`src/rtl/vga_timing_pkg.sv`:
```
// rtl/vga_timing_pkg.sv - shared VGA timing constants, widths and window helper functions
package vga_timing_pkg;

    localparam int COORD_W = 10;
    localparam int COORD_MAX_TOTAL = 1 << COORD_W;

    localparam int ACTIVE_LOW  = 0;
    localparam int ACTIVE_HIGH = 1;

    // 640x480@60 with a 25.175 MHz pixel rate
    localparam int DEF_H_VISIBLE = 640;
    localparam int DEF_H_FRONT   = 16;
    localparam int DEF_H_SYNC    = 96;
    localparam int DEF_H_BACK    = 48;
    localparam int DEF_V_VISIBLE = 480;
    localparam int DEF_V_FRONT   = 10;
    localparam int DEF_V_SYNC    = 2;
    localparam int DEF_V_BACK    = 33;

    function automatic int axis_total(input int visible, input int front,
                                      input int sync, input int back);
        return visible + front + sync + back;
    endfunction

    function automatic int sync_start(input int visible, input int front);
        return visible + front;
    endfunction

    function automatic int sync_end(input int visible, input int front, input int sync);
        return visible + front + sync;
    endfunction

endpackage

```
`src/rtl/vga_axis_counter.sv`:
```
// rtl/vga_axis_counter.sv - wrapping position counter with visible and sync window decode
module vga_axis_counter
    import vga_timing_pkg::*;
#(
    parameter int TOTAL      = 800,
    parameter int VISIBLE    = 640,
    parameter int SYNC_START = 656,
    parameter int SYNC_END   = 752
) (
    input  logic               clock,
    input  logic               reset,
    input  logic               adv,
    output logic [COORD_W-1:0] count,
    output logic               wrap,
    output logic               visible,
    output logic               in_sync
);

    logic [COORD_W-1:0] count_q, count_d;
    logic               last;

    always_comb begin
        last    = (count_q == COORD_W'(TOTAL - 1));
        wrap    = adv && last;
        count_d = count_q;
        if (adv) begin
            count_d = last ? '0 : count_q + 1'b1;
        end
    end

    // One extra bit so window bounds equal to 2**COORD_W still compare correctly
    assign visible = ({1'b0, count_q} < (COORD_W + 1)'(VISIBLE));
    assign in_sync = ({1'b0, count_q} >= (COORD_W + 1)'(SYNC_START)) &&
                     ({1'b0, count_q} <  (COORD_W + 1)'(SYNC_END));
    assign count   = count_q;

    always_ff @(posedge clock) begin
        if (reset) begin
            count_q <= '0;
        end else begin
            count_q <= count_d;
        end
    end

endmodule

```
`src/rtl/vga_timing_ctrl.sv`:
```
// rtl/vga_timing_ctrl.sv - VGA raster sequencer; optional VGA_TIMING_FRAME_CNT_EN adds frame_cnt
module vga_timing_ctrl
    import vga_timing_pkg::*;
#(
    parameter int H_VISIBLE = DEF_H_VISIBLE,
    parameter int H_FRONT   = DEF_H_FRONT,
    parameter int H_SYNC    = DEF_H_SYNC,
    parameter int H_BACK    = DEF_H_BACK,
    parameter int V_VISIBLE = DEF_V_VISIBLE,
    parameter int V_FRONT   = DEF_V_FRONT,
    parameter int V_SYNC    = DEF_V_SYNC,
    parameter int V_BACK    = DEF_V_BACK,
    parameter int HSYNC_POL = ACTIVE_LOW,
    parameter int VSYNC_POL = ACTIVE_LOW,
    parameter int CLK_DIV   = 1
) (
    input  logic               clock,
    input  logic               reset,
    input  logic               ena,
    output logic               pix_tick,
    output logic               hsync,
    output logic               vsync,
    output logic               de,
    output logic [COORD_W-1:0] x,
    output logic [COORD_W-1:0] y,
    output logic               line_start,
    output logic               frame_start,
`ifdef VGA_TIMING_FRAME_CNT_EN
    output logic [7:0]         frame_cnt,
`endif
    output logic               vblank
);

    localparam int H_TOTAL = axis_total(H_VISIBLE, H_FRONT, H_SYNC, H_BACK);
    localparam int V_TOTAL = axis_total(V_VISIBLE, V_FRONT, V_SYNC, V_BACK);
    localparam int DIV_W   = (CLK_DIV > 1) ? $clog2(CLK_DIV) : 1;
    localparam logic HS_ACT = (HSYNC_POL != 0);
    localparam logic VS_ACT = (VSYNC_POL != 0);

    if (H_TOTAL > COORD_MAX_TOTAL || V_TOTAL > COORD_MAX_TOTAL) begin : g_total_check
        $error("vga_timing_ctrl: H_TOTAL/V_TOTAL exceed 1024");
    end
    if (CLK_DIV < 1) begin : g_div_check
        $error("vga_timing_ctrl: CLK_DIV must be >= 1");
    end

    logic [DIV_W-1:0]   div_q, div_d;
    logic               tick;
    logic [COORD_W-1:0] h_count, v_count;
    logic               h_wrap, v_wrap, h_vis, v_vis, h_in_sync, v_in_sync;

    logic               pix_tick_q, pix_tick_d;
    logic               hsync_q, hsync_d;
    logic               vsync_q, vsync_d;
    logic               de_q, de_d;
    logic [COORD_W-1:0] x_q, x_d;
    logic [COORD_W-1:0] y_q, y_d;
    logic               line_start_q, line_start_d;
    logic               frame_start_q, frame_start_d;
    logic               vblank_q, vblank_d;
    // Set when the next tick will present the frame origin (after reset or a frame wrap)
    logic               at_origin_q, at_origin_d;

    always_comb begin
        tick  = ena && (div_q == DIV_W'(CLK_DIV - 1));
        div_d = div_q;
        if (ena) begin
            div_d = tick ? '0 : div_q + 1'b1;
        end
    end

    vga_axis_counter #(
        .TOTAL      (H_TOTAL),
        .VISIBLE    (H_VISIBLE),
        .SYNC_START (sync_start(H_VISIBLE, H_FRONT)),
        .SYNC_END   (sync_end(H_VISIBLE, H_FRONT, H_SYNC))
    ) u_h_counter (
        .clock   (clock),
        .reset   (reset),
        .adv     (tick),
        .count   (h_count),
        .wrap    (h_wrap),
        .visible (h_vis),
        .in_sync (h_in_sync)
    );

    vga_axis_counter #(
        .TOTAL      (V_TOTAL),
        .VISIBLE    (V_VISIBLE),
        .SYNC_START (sync_start(V_VISIBLE, V_FRONT)),
        .SYNC_END   (sync_end(V_VISIBLE, V_FRONT, V_SYNC))
    ) u_v_counter (
        .clock   (clock),
        .reset   (reset),
        .adv     (h_wrap),
        .count   (v_count),
        .wrap    (v_wrap),
        .visible (v_vis),
        .in_sync (v_in_sync)
    );

    always_comb begin
        pix_tick_d    = 1'b0;
        line_start_d  = 1'b0;
        frame_start_d = 1'b0;
        hsync_d       = hsync_q;
        vsync_d       = vsync_q;
        de_d          = de_q;
        x_d           = x_q;
        y_d           = y_q;
        vblank_d      = vblank_q;
        at_origin_d   = at_origin_q;
        if (tick) begin
            pix_tick_d    = 1'b1;
            x_d           = h_count;
            y_d           = v_count;
            de_d          = h_vis && v_vis;
            hsync_d       = h_in_sync ? HS_ACT : ~HS_ACT;
            vsync_d       = v_in_sync ? VS_ACT : ~VS_ACT;
            vblank_d      = ~v_vis;
            line_start_d  = (h_count == '0);
            frame_start_d = at_origin_q;
            at_origin_d   = v_wrap;
        end else if (!ena) begin
            de_d    = 1'b0;
            hsync_d = ~HS_ACT;
            vsync_d = ~VS_ACT;
        end
    end

    always_ff @(posedge clock) begin
        if (reset) begin
            div_q         <= '0;
            pix_tick_q    <= 1'b0;
            hsync_q       <= ~HS_ACT;
            vsync_q       <= ~VS_ACT;
            de_q          <= 1'b0;
            x_q           <= '0;
            y_q           <= '0;
            line_start_q  <= 1'b0;
            frame_start_q <= 1'b0;
            vblank_q      <= 1'b0;
            at_origin_q   <= 1'b1;
        end else begin
            div_q         <= div_d;
            pix_tick_q    <= pix_tick_d;
            hsync_q       <= hsync_d;
            vsync_q       <= vsync_d;
            de_q          <= de_d;
            x_q           <= x_d;
            y_q           <= y_d;
            line_start_q  <= line_start_d;
            frame_start_q <= frame_start_d;
            vblank_q      <= vblank_d;
            at_origin_q   <= at_origin_d;
        end
    end

`ifdef VGA_TIMING_FRAME_CNT_EN
    logic [7:0] frame_cnt_q, frame_cnt_d;

    always_comb begin
        frame_cnt_d = frame_start_d ? frame_cnt_q + 8'd1 : frame_cnt_q;
    end

    always_ff @(posedge clock) begin
        if (reset) begin
            frame_cnt_q <= 8'd0;
        end else begin
            frame_cnt_q <= frame_cnt_d;
        end
    end

    assign frame_cnt = frame_cnt_q;
`endif

    assign pix_tick    = pix_tick_q;
    assign hsync       = hsync_q;
    assign vsync       = vsync_q;
    assign de          = de_q;
    assign x           = x_q;
    assign y           = y_q;
    assign line_start  = line_start_q;
    assign frame_start = frame_start_q;
    assign vblank      = vblank_q;

endmodule

```
`config.mk`:
```
export PLATFORM = asap7
export DESIGN_NAME = vga_timing_ctrl
export DESIGN_NICKNAME = d
export VERILOG_FILES = /design/src/rtl/vga_timing_pkg.sv /design/src/rtl/vga_axis_counter.sv /design/src/rtl/vga_timing_ctrl.sv
export SDC_FILE = /design/constraint.sdc
export NUM_CORES = 1
export LEC_CHECK = 0
export ABC_AREA = 1
export BUFFER_PORTS_ARGS = -buffer_cell BUFx2_ASAP7_75t_R
export CAP_MARGIN = 20
export CORE_ASPECT_RATIO = 0.6
export CORE_MARGIN = 0.5
export CORE_UTILIZATION = 59
export CORNER = BC
export CTS_BUF_LIST = BUFx8_ASAP7_75t_R BUFx16f_ASAP7_75t_R
export DETAILED_ROUTE_END_ITERATION = 7
export GPL_ROUTABILITY_DRIVEN = 0
export PLACE_DENSITY = 0.83
export SYNTH_ARGS = -nofsm -noshare
export SYNTH_HDL_FRONTEND = slang
export SYNTH_HIERARCHICAL = 1
export SYNTH_MINIMUM_KEEP_SIZE = 0
export SYNTH_SLANG_ARGS = --single-unit
```
`constraint.sdc`:
```
# times in ps, capacitances in fF
create_clock -name clock -period 360 [get_ports clock]
set_input_delay 36 -clock clock [delete_from_list [all_inputs] [get_ports clock]]
set_output_delay 36 -clock clock [all_outputs]
set_load 5 [all_outputs]
```
==> results of run 1 <==
==> worst max path at each step <==
stage | start | to | slack (ps) | cells past startpoint
floorplan | div_q | u_v_counter/count[6] | 124 | 11
global placement | ena | u_v_counter/count[5] | 132 | 10
detailed placement | ena | u_v_counter/count[5] | 130 | 10
CTS | div_q | u_v_counter/count[8] | 135 | 10
global route | div_q | u_v_counter/count[6] | 123 | 10
finish | div_q | u_v_counter/count[6] | 134 | 10
==> through the flow <==
stage	power, uW	instance area [um2]	util (%)
5_1_grt	457	41.3	68.2
6_report	448	41.3	68.2
2_1_floorplan	262	37.4	-
3_5_place_dp	269	39.8	65.6
3_3_place_gp	269	39.8	65.6
4_1_cts	449	41.3	68.2
==> synth_stat cells, drive strengths merged <==
master	number	area, um2
XOR2	2	0.321
DFFHQN	49	14.3
AND3	10	0.889
AND2	6	0.525
OA211	2	0.233
AND4	3	0.321
NAND2	31	3.06
AOI21	28	3.27
AOI211	1	0.175
AO21	5	0.437
INV	67	3.18
OA21	1	0.102
NOR3	6	1.09
AOI22	2	0.292
OR3	1	0.0875
NAND3	5	0.802
NOR2	39	3.82
BUF	9	1.08
OAI21	29	3.38
==> per-layer routing <==
layer  share of wire [%]  global-route usage (%)
M2                    46                    27.0
M3                    39                    14.4
M4                    12                    2.65
M5                   2.5                    2.84
M6                     0                       0
M7                     0                       0
==> power breakdown <==
part	switching, uW	leakage (uW)	internal (uW)
clock network	71.6	0.00143	114
registers	4.91	0.00790	211
logic	31.4	0.0143	14.5
total	108	0.0236	340
==> kinds of logic (layout without fill, tap and decap cells) <==
logic type | after synthesis | in the layout | share of synthesized area (%)
compound gates | 68 | 68 | 21.1
xor+xnor | 2 | 2 | 0.859
buf+inv | 76 | 105 | 11.4
flops | 49 | 49 | 38.3
simple gates | 101 | 101 | 28.4
==> critical path, cell delays in order, from the launching register on <==
cell and delay (ps):
DFFHQNx1 49, NAND2x2 10, INVx2 22, AND3x1 23
AND4x1 33, INVx2 14, NOR2x1 14, INVx1 10
NOR3x1 18, NOR2x1 12, NOR2x1 9
==> state kept, by name, summed over array words and instances, names as in the netlist, 10 cells and up <==
| signal | flops |
|---|---|
| x | 10 |
| u_v_counter/count | 10 |
| u_h_counter/count | 10 |
| y | 10 |
==> cells in the final DEF (no fill, tap or decap), types with 2 or more instances in the layout <==
master and count:
AND2x2 6, AND4x1 2, NOR3x1 5, OA211x2 2, NAND3x1 5, INVx3 2
INVx2 10, NAND2x1 25, NOR2x1 32, INVx1 55, NOR2x2 7, AO21x1 5
BUFx8 5, DFFHQNx1 49, XOR2x2 2, AOI21x1 28, NAND2x2 6, OAI21x1 29
AND3x1 9, AOI22x1 2, BUFx16f 2, BUFx2 29
==> cell type report <==
cell class | instances | area share (%)
Clock buffer | 7 | 3.67
Clock inverter | 1 | 0.106
Inverter | 67 | 7.69
Multi-Input combinational cell | 171 | 45.5
Sequential cell | 49 | 34.6
Tap cell | 44 | 3.11
Timing Repair Buffer | 30 | 5.33
==> results.py, run 1 <==
metrics = {
    "floorplan": {
        "io_pins": 30,
        "dieArea_um2": 80.7,
        "start_util_pct": 61.6,
        "core_region_area_um2": 60.6,
        "die_height_um": 7.16,
        "die_w_um": 11.3,
        "row_count": 22,
    },
    "setup_path": {
        "crit_fanout": 11,
        "critPathArrivalTime_ps": 255,
        "ff2ff_path_depth": 10,
        "start_kind": "flop",
        "reg2reg_slack_ps": 134,
        "critical_path_class": "flop to flop",
        "critical_path.endpoint_type": "flop",
        "timing.rr.end": "u_v_counter/count[6]",
        "required_ps": 389,
        "regToRegStartpoint": "div_q",
    },
    "cts": {
        "cts_hold_buf": 0,
        "clkTransAtPathRegs_ps": 14,
        "cts_setup_buffers": 0,
        "cts_sinks": 49,
        "worstSkewPairLatency_ps": 37,
        "cts_made_buffers": 5,
        "root_buffer": "BUFx8",
        "ctsResizeCount": 0,
        "cts_tree": "done",
        "clock_path_buffers": 2,
        "htree_levels": 2,
    },
    "routing": {
        "routed_wl_um": 567,
        "wl_m2_um": 261,
        "drtIter0Drc": 82,
        "wl_m4_um": 68,
        "ant_nets": 0,
        "drc": 0,
        "viasPerCell": 6.35,
        "wl_m3_um": 223,
        "num_vias": 2342,
        "dr.pass1.iters": 4,
        "wl_per_cell_um": 1.54,
    },
    "grt": {
        "grt_pass1_wl_um": 942,
        "grt_pass1_vias": 2008,
        "grt.total_usage_pct": 9.45,
        "grt_max_degree": 44,
        "grt-ovfl-total": 0,
    },
    "sta": {
        "relSlewSlack_pct": 60.2,
        "setup_tns_ps": 0,
        "rsz0062_at_grt": "false",
        "drv_slew": 0,
        "fin_hold_ws_ps": 18.4,
        "worstMarginPinSlew_ps": 127,
        "layout_setup_ws_ps": 134,
        "timing.final.crit_share_pct": 62.9,
        "hold_violations": 0,
        "fin_crit_ps": 226,
        "max_freq_mhz": 4420,
        "setup_viol": 0,
        "skew_ps": 2.13,
    },
    "min_path": {
        "hold_class": "input port to flop",
        "min_to": "div_q",
        "min-delay-start": "ena",
        "worstHoldPathCells": 3,
    },
    "logic_synthesis": {
        "synth-seq-area-share_pct": 38.3,
        "synth_area_per_cell_um2": 0.126,
        "synth.ff_latch_count": 49,
        "synth.distinct_cells": 29,
        "synth_area_um2": 37.4,
        "syn_inst": 296,
        "syn_nets": 299,
        "yosysWarnings": 34,
    },
    "cells_and_area": {
        "layout-drive-gt1-share_pct": 23.7,
        "num_antenna_cells": 0,
        "stdcell_count": 369,
        "seqCellArea_um2": 14.3,
        "nNetsFinal": 327,
        "fillCellCount": 296,
        "multi_input_area_um2": 18.8,
        "syn_to_final_growth_pct": 10.6,
    },
    "place": {
        "dp_hpwl_um": 447,
        "post-place-ws_ps": 130,
        "port_buffers": 29,
        "dp.cells": 361,
    },
    "power": {
        "ir_drop_mv": 5.74,
        "power_density_mw_per_mm2": 10800,
        "p_leak_uw": 0.0236,
    },
    "status": {
        "status": "completed",
    },
    "run": {
        "drv_cap": 0,
    },
}
Power figures use the tool's default switching activity.
==> inputs of run 2 (changes only) <==
==> constraint.sdc (replaced) <==
# times in ps, capacitances in fF
create_clock -name clock -period 220 [get_ports clock]
set_input_delay 22 -clock clock [delete_from_list [all_inputs] [get_ports clock]]
set_output_delay 22 -clock clock [all_outputs]
set_load 5 [all_outputs]
==> run 2 against run 1 <==
Compared with the run above:
- sequential power grew 64%
- clock power up 25%
- routed wire length up 1.1%
- highest routed layer unchanged
- via count decreased by 1.0%
- sequential share of layout area about the same
- cell count rose by 1.1%
- sequential cell count unchanged
- clock skew grew 0.49 ps
- first-iteration DRC count fell by 61%
- hold slack lost 14 ps
- total power up 48%
==> results.py, run 2 (same netlist as run 1, synthesis figures left out) <==
metrics = {
    "setup_path": {
        "start_kind": "flop",
        "reg2reg_slack_ps": 12,
        "timing.rr.end": "hsync",
        "ff2ff_path_depth": 4,
        "crit_fanout": 43,
        "critical_path.endpoint_type": "flop",
        "critPathArrivalTime_ps": 232,
        "critical_path_class": "flop to flop",
        "required_ps": 244,
        "regToRegStartpoint": "div_q",
    },
    "cts": {
        "cts_tree": "done",
        "cts_setup_buffers": 0,
        "cts_made_buffers": 5,
        "ctsResizeCount": 0,
        "clock_path_buffers": 2,
        "worstSkewPairLatency_ps": 37,
        "cts_hold_buf": 0,
        "htree_levels": 2,
        "root_buffer": "BUFx8",
        "cts_sinks": 49,
        "clkTransAtPathRegs_ps": 13,
    },
    "floorplan": {
        "die_height_um": 7.16,
        "row_count": 22,
        "core_region_area_um2": 60.6,
        "io_pins": 30,
        "die_w_um": 11.3,
        "start_util_pct": 61.6,
        "dieArea_um2": 80.7,
    },
    "place": {
        "placed_cell_area_um2": 40.3,
        "port_buffers": 29,
        "dp.cells": 366,
        "dp_hpwl_um": 454,
    },
    "cells_and_area": {
        "layout-drive-gt1-share_pct": 25.2,
        "num_antenna_cells": 0,
        "stdcell_count": 373,
        "syn_to_final_growth_pct": 10.8,
        "nNetsFinal": 332,
        "layout_common_cells": "55 x INVx1, 49 x DFFHQNx1, 32 x NOR2x1, 29 x OAI21x1, 29 x BUFx2",
        "design_area_um2": 41.4,
        "layout_commonest_cell": "INVx1",
    },
    "routing": {
        "drc": 0,
        "viasPerCell": 6.21,
        "wl_m4_um": 50,
        "wl_per_cell_um": 1.54,
        "routed_wl_um": 573,
        "ant_nets": 0,
        "wl_m3_um": 233,
        "dr.pass1.iters": 3,
        "drtIter0Drc": 32,
        "num_vias": 2318,
        "wl_m2_um": 278,
    },
    "sta": {
        "rsz0062_at_grt": "false",
        "fin_hold_ws_ps": 4.60,
        "max_freq_mhz": 4810,
        "fin_crit_ps": 208,
        "drv_slew": 0,
        "setup_viol": 0,
        "relSlewSlack_pct": 51.3,
        "skew_ps": 2.63,
        "worstMarginPinSlew_ps": 156,
        "timing.final.crit_share_pct": 94.5,
        "hold_violations": 0,
        "setup_tns_ps": 0,
    },
    "power": {
        "power_density_mw_per_mm2": 16000,
        "p_leak_uw": 0.0238,
        "ir_drop_mv": 11.7,
    },
    "status": {
        "status": "completed",
    },
    "grt": {
        "grt-ovfl-total": 0,
        "grt_pass1_wl_um": 963,
        "grt_max_degree": 44,
        "grt.total_usage_pct": 9.63,
        "grt_pass1_vias": 2126,
    },
    "run": {
        "drv_cap": 0,
    },
    "min_path": {
        "hold_class": "input port to flop",
        "min_to": "div_q",
        "worstHoldPathCells": 3,
        "min-delay-start": "ena",
    },
}
[run 2: final cells by class]
| cell class | instances | area (um2) |
|---|---|---|
| Fill cell | 325 | 19.2 |
| Sequential cell | 49 | 14.3 |
| Multi-Input combinational cell | 171 | 18.9 |
| Clock buffer | 6 | 1.05 |
| Tap cell | 44 | 1.28 |
| Inverter | 67 | 3.19 |
| Timing Repair Buffer | 35 | 2.64 |
| Clock inverter | 1 | 0.0437 |
[run 2: how the worst max path moves through the flow]
stage,startpoint,endpoint,cells after the start
after floorplan,div_q,u_v_counter/count[6],11
after global placement,div_q,u_v_counter/count[6],10
after detailed placement,div_q,u_v_counter/count[6],10
after CTS,div_q,u_v_counter/count[6],10
after global routing,div_q,vsync,4
final,div_q,hsync,4
[run 2: worst max-delay path, stage by stage (launching register included)]
cell	delay, ps
DFFHQNx1	48
NAND2x2	17
BUFx3	46
NOR2x2	34
AOI22x1	18
[run 2: layer usage]
metal | track usage [%] | part of all wire [%]
M2 | 26.0 | 49
M3 | 16.1 | 41
M4 | 3.06 | 8.7
M5 | 2.19 | 1.7
M6 | 0 | 0
M7 | 0 | 0
[run 2: per-stage QoR]
stage	util, %	setup WS, ps	total power [uW]
final	68.3	12.2	662
after CTS	68.3	25.0	664
after global placement	66.5	23.8	441
after detailed placement	66.5	19.8	442
after global routing	68.3	8.91	676
after floorplan	-	-6.15	429
[run 2: where the power goes]
group	leakage [uW]	internal [uW]	switching (uW)
Clock	0.000930	125	106
Sequential	0.00790	346	8.03
Combinational	0.0150	24.5	52.2
Total	0.0238	496	166
==> inputs of run 3 (changes only) <==
--- a/config.mk
+++ b/config.mk
@@ -5,12 +5,11 @@
 export SDC_FILE = /design/constraint.sdc
 export NUM_CORES = 1
 export LEC_CHECK = 0
-export ABC_AREA = 1
 export BUFFER_PORTS_ARGS = -buffer_cell BUFx2_ASAP7_75t_R
 export CAP_MARGIN = 20
 export CORE_ASPECT_RATIO = 0.6
-export CORE_MARGIN = 0.5
-export CORE_UTILIZATION = 59
+export CORE_MARGIN = 1
+export CORE_UTILIZATION = 58
 export CORNER = BC
 export CTS_BUF_LIST = BUFx8_ASAP7_75t_R BUFx16f_ASAP7_75t_R
 export DETAILED_ROUTE_END_ITERATION = 7
==> run 3 against run 2 <==
Compared with the run above:
- sequential power barely moved
- design area fell by 8.6%
- total power rose by 1.6%
- synthesized area fell by 12%
- utilization rose by 0.75 points
- synthesized cell count fell by 12%
- via count fell by 2.8%
- die area rose by 14%
==> results.py, run 3 <==
metrics = {
    "sta": {
        "worstMarginPinSlew_ps": 88.7,
        "hold_violations": 0,
        "fin_crit_ps": 216,
        "rsz0062_at_grt": "false",
        "setup_viol": 0,
        "drv_slew": 0,
        "skew_ps": 2.55,
        "timing.final.crit_share_pct": 98.0,
        "fin_hold_ws_ps": 2.23,
        "relSlewSlack_pct": 72.3,
        "max_freq_mhz": 4640,
    },
    "logic_synthesis": {
        "yosysMostFrequentCell": "INVx1",
        "synth_top_area_share_pct": 43.5,
        "synth-seq-area-share_pct": 43.5,
        "syn_nets": 263,
        "yosysWarnings": 34,
        "synth_area_um2": 32.8,
        "synth.distinct_cells": 31,
        "synth_commonest_cells": "53 x INVx1, 49 x DFFHQNx1, 24 x OA211x2, 24 x OR2x2, 15 x OR3x1",
        "yosysTopAreaCell": "DFFHQNx1",
        "synthArstFlopShare_pct": 0,
        "synth_area_per_cell_um2": 0.126,
        "synth.ff_latch_count": 49,
        "syn_inst": 260,
        "synth_area_leaders": "DFFHQNx1 43%, OA211x2 8.5%, INVx1 7.1%",
        "synth_flop_cell": "DFFHQNx1",
    },
    "cells_and_area": {
        "layout_commonest_cell": "INVx1",
        "syn_to_final_growth_pct": 15.1,
        "nNetsFinal": 306,
        "layout_common_cells": "51 x INVx1, 49 x DFFHQNx1, 29 x BUFx2, 24 x OA211x2, 24 x OR2x2",
        "num_antenna_cells": 0,
        "fillCellCount": 272,
        "stdcell_count": 346,
        "layout-drive-gt1-share_pct": 45.1,
    },
    "routing": {
        "wl_m2_um": 243,
        "wl_m4_um": 82,
        "routed_wl_um": 582,
        "wl_per_cell_um": 1.68,
        "highest_layer": "M5",
        "wl_m3_um": 239,
        "viasPerCell": 6.51,
        "dr.pass1.iters": 3,
        "drtIter0Drc": 36,
        "drc": 0,
        "ant_nets": 0,
        "num_vias": 2254,
    },
    "setup_path": {
        "required_ps": 253,
        "critPathMaxStageDelay_ps": 46,
        "critical-path-top-delay-family": "simple AND/OR/NAND/NOR gates",
        "crit_fanout": 10,
        "cp_slowest_cell": "DFFHQNx1",
        "critical_path.endpoint_type": "flop",
        "critPathArrivalTime_ps": 249,
        "start_kind": "flop",
        "worstPathBufferInverterCount": 4,
        "path_common_cell": "INVx3",
        "critical_path_class": "flop to flop",
        "crit_chain": "NAND2x2 > INVx3 > INVx3 > OR4x2 > NOR3x1 > INVx2 > OR4x1 > BUFx6f > OR3x1 > AND3x2",
    },
    "grt": {
        "grt_max_degree": 29,
        "grt_pass1_vias": 2063,
        "grt_pass1_wl_um": 938,
        "grt.total_usage_pct": 8.04,
        "grt-ovfl-total": 0,
    },
    "place": {
        "dp_hpwl_um": 440,
        "dp.cells": 337,
        "port_buffers": 29,
    },
    "power": {
        "p_leak_uw": 0.0260,
        "ir_drop_mv": 9.68,
        "power_density_mw_per_mm2": 17800,
    },
    "floorplan": {
        "io_pins": 30,
        "start_util_pct": 59.9,
        "die_height_um": 7.83,
        "die_w_um": 11.7,
        "row_count": 21,
        "core_region_area_um2": 54.8,
        "dieArea_um2": 91.7,
    },
    "cts": {
        "clkTransAtPathRegs_ps": 15,
        "cts_tree": "done",
        "cts_hold_buf": 0,
        "cts_sinks": 49,
        "clock_path_buffers": 2,
        "cts_made_buffers": 5,
        "htree_levels": 2,
        "root_buffer": "BUFx8",
        "worstSkewPairLatency_ps": 38,
    },
    "run": {
        "drv_cap": 0,
    },
    "status": {
        "status": "completed",
    },
    "min_path": {
        "hold_class": "input port to flop",
    },
}
[run 3: cells by family after synthesis]
logic type / share of synthesized area, %
XOR/XNOR: 2.49
flip-flops: 43.5
buffers and inverters: 11.5
AND/OR/NAND/NOR: 27.9
AO/OA/AOI/OAI: 14.7
[run 3: power breakdown]
group	internal (uW)	switching (uW)	leakage, uW
registers	347	4.67	0.00789
clock network	129	115	0.00103
logic	33.5	42.9	0.0171
total	509	163	0.0260
[run 3: what timing repair did]
item / in CTS / in global routing
setup endpoints to repair: 0 / 4
setup buffers: 0 / 1
gates resized for setup: 0 / 1
[run 3: worst paths after layout]
| kind | start | to | cells after the start | slack [ps] |
|---|---|---|---|---|
| max | div_q | u_v_counter/count[8] | 10 | 4 |
| min | ena | div_q | 3 | 2 |
| max reg2reg | div_q | u_v_counter/count[8] | 10 | 4 |
| min reg2reg | at_origin_q | frame_start | 2 | 44 |
[run 3: tightest hold or removal path, delay by kind of cell]
kind          cells  cell delay, ps
simple gates      1              11
buf+inv           2              18
[run 3: final cells by class]
| type | instances | area (um2) | share of cell area, % |
|---|---|---|---|
| multi-input cells | 144 | 14.9 | 39.3 |
| flip-flops and latches | 49 | 14.3 | 37.8 |
| repair buffers | 45 | 3.57 | 9.44 |
| inverters | 58 | 2.67 | 7.05 |
| well taps | 42 | 1.22 | 3.24 |
| clock buffers | 6 | 1.05 | 2.78 |
| clock inverters | 2 | 0.160 | 0.424 |
[run 3: metal layers]
metal	GRT usage [%]	vias to the layer above
M1	-	926
M2	20.3	1156
M3	14.1	154
M4	2.89	18
M5	2.31	0
M6	0	0
M7	0	-
[run 3: metrics by stage]
stage	setup WS, ps	util, %	power [uW]	area [um2]	TNS (ps)
2_1_floorplan	-39.6	-	425	33.0	-310
3_3_place_gp	4.06	66.6	438	36.5	0
3_5_place_dp	1.29	66.6	439	36.5	0
4_1_cts	4.03	68.8	673	37.7	0
5_1_grt	0.141	69.0	685	37.8	0
6_report	4.44	69.0	672	37.8	0
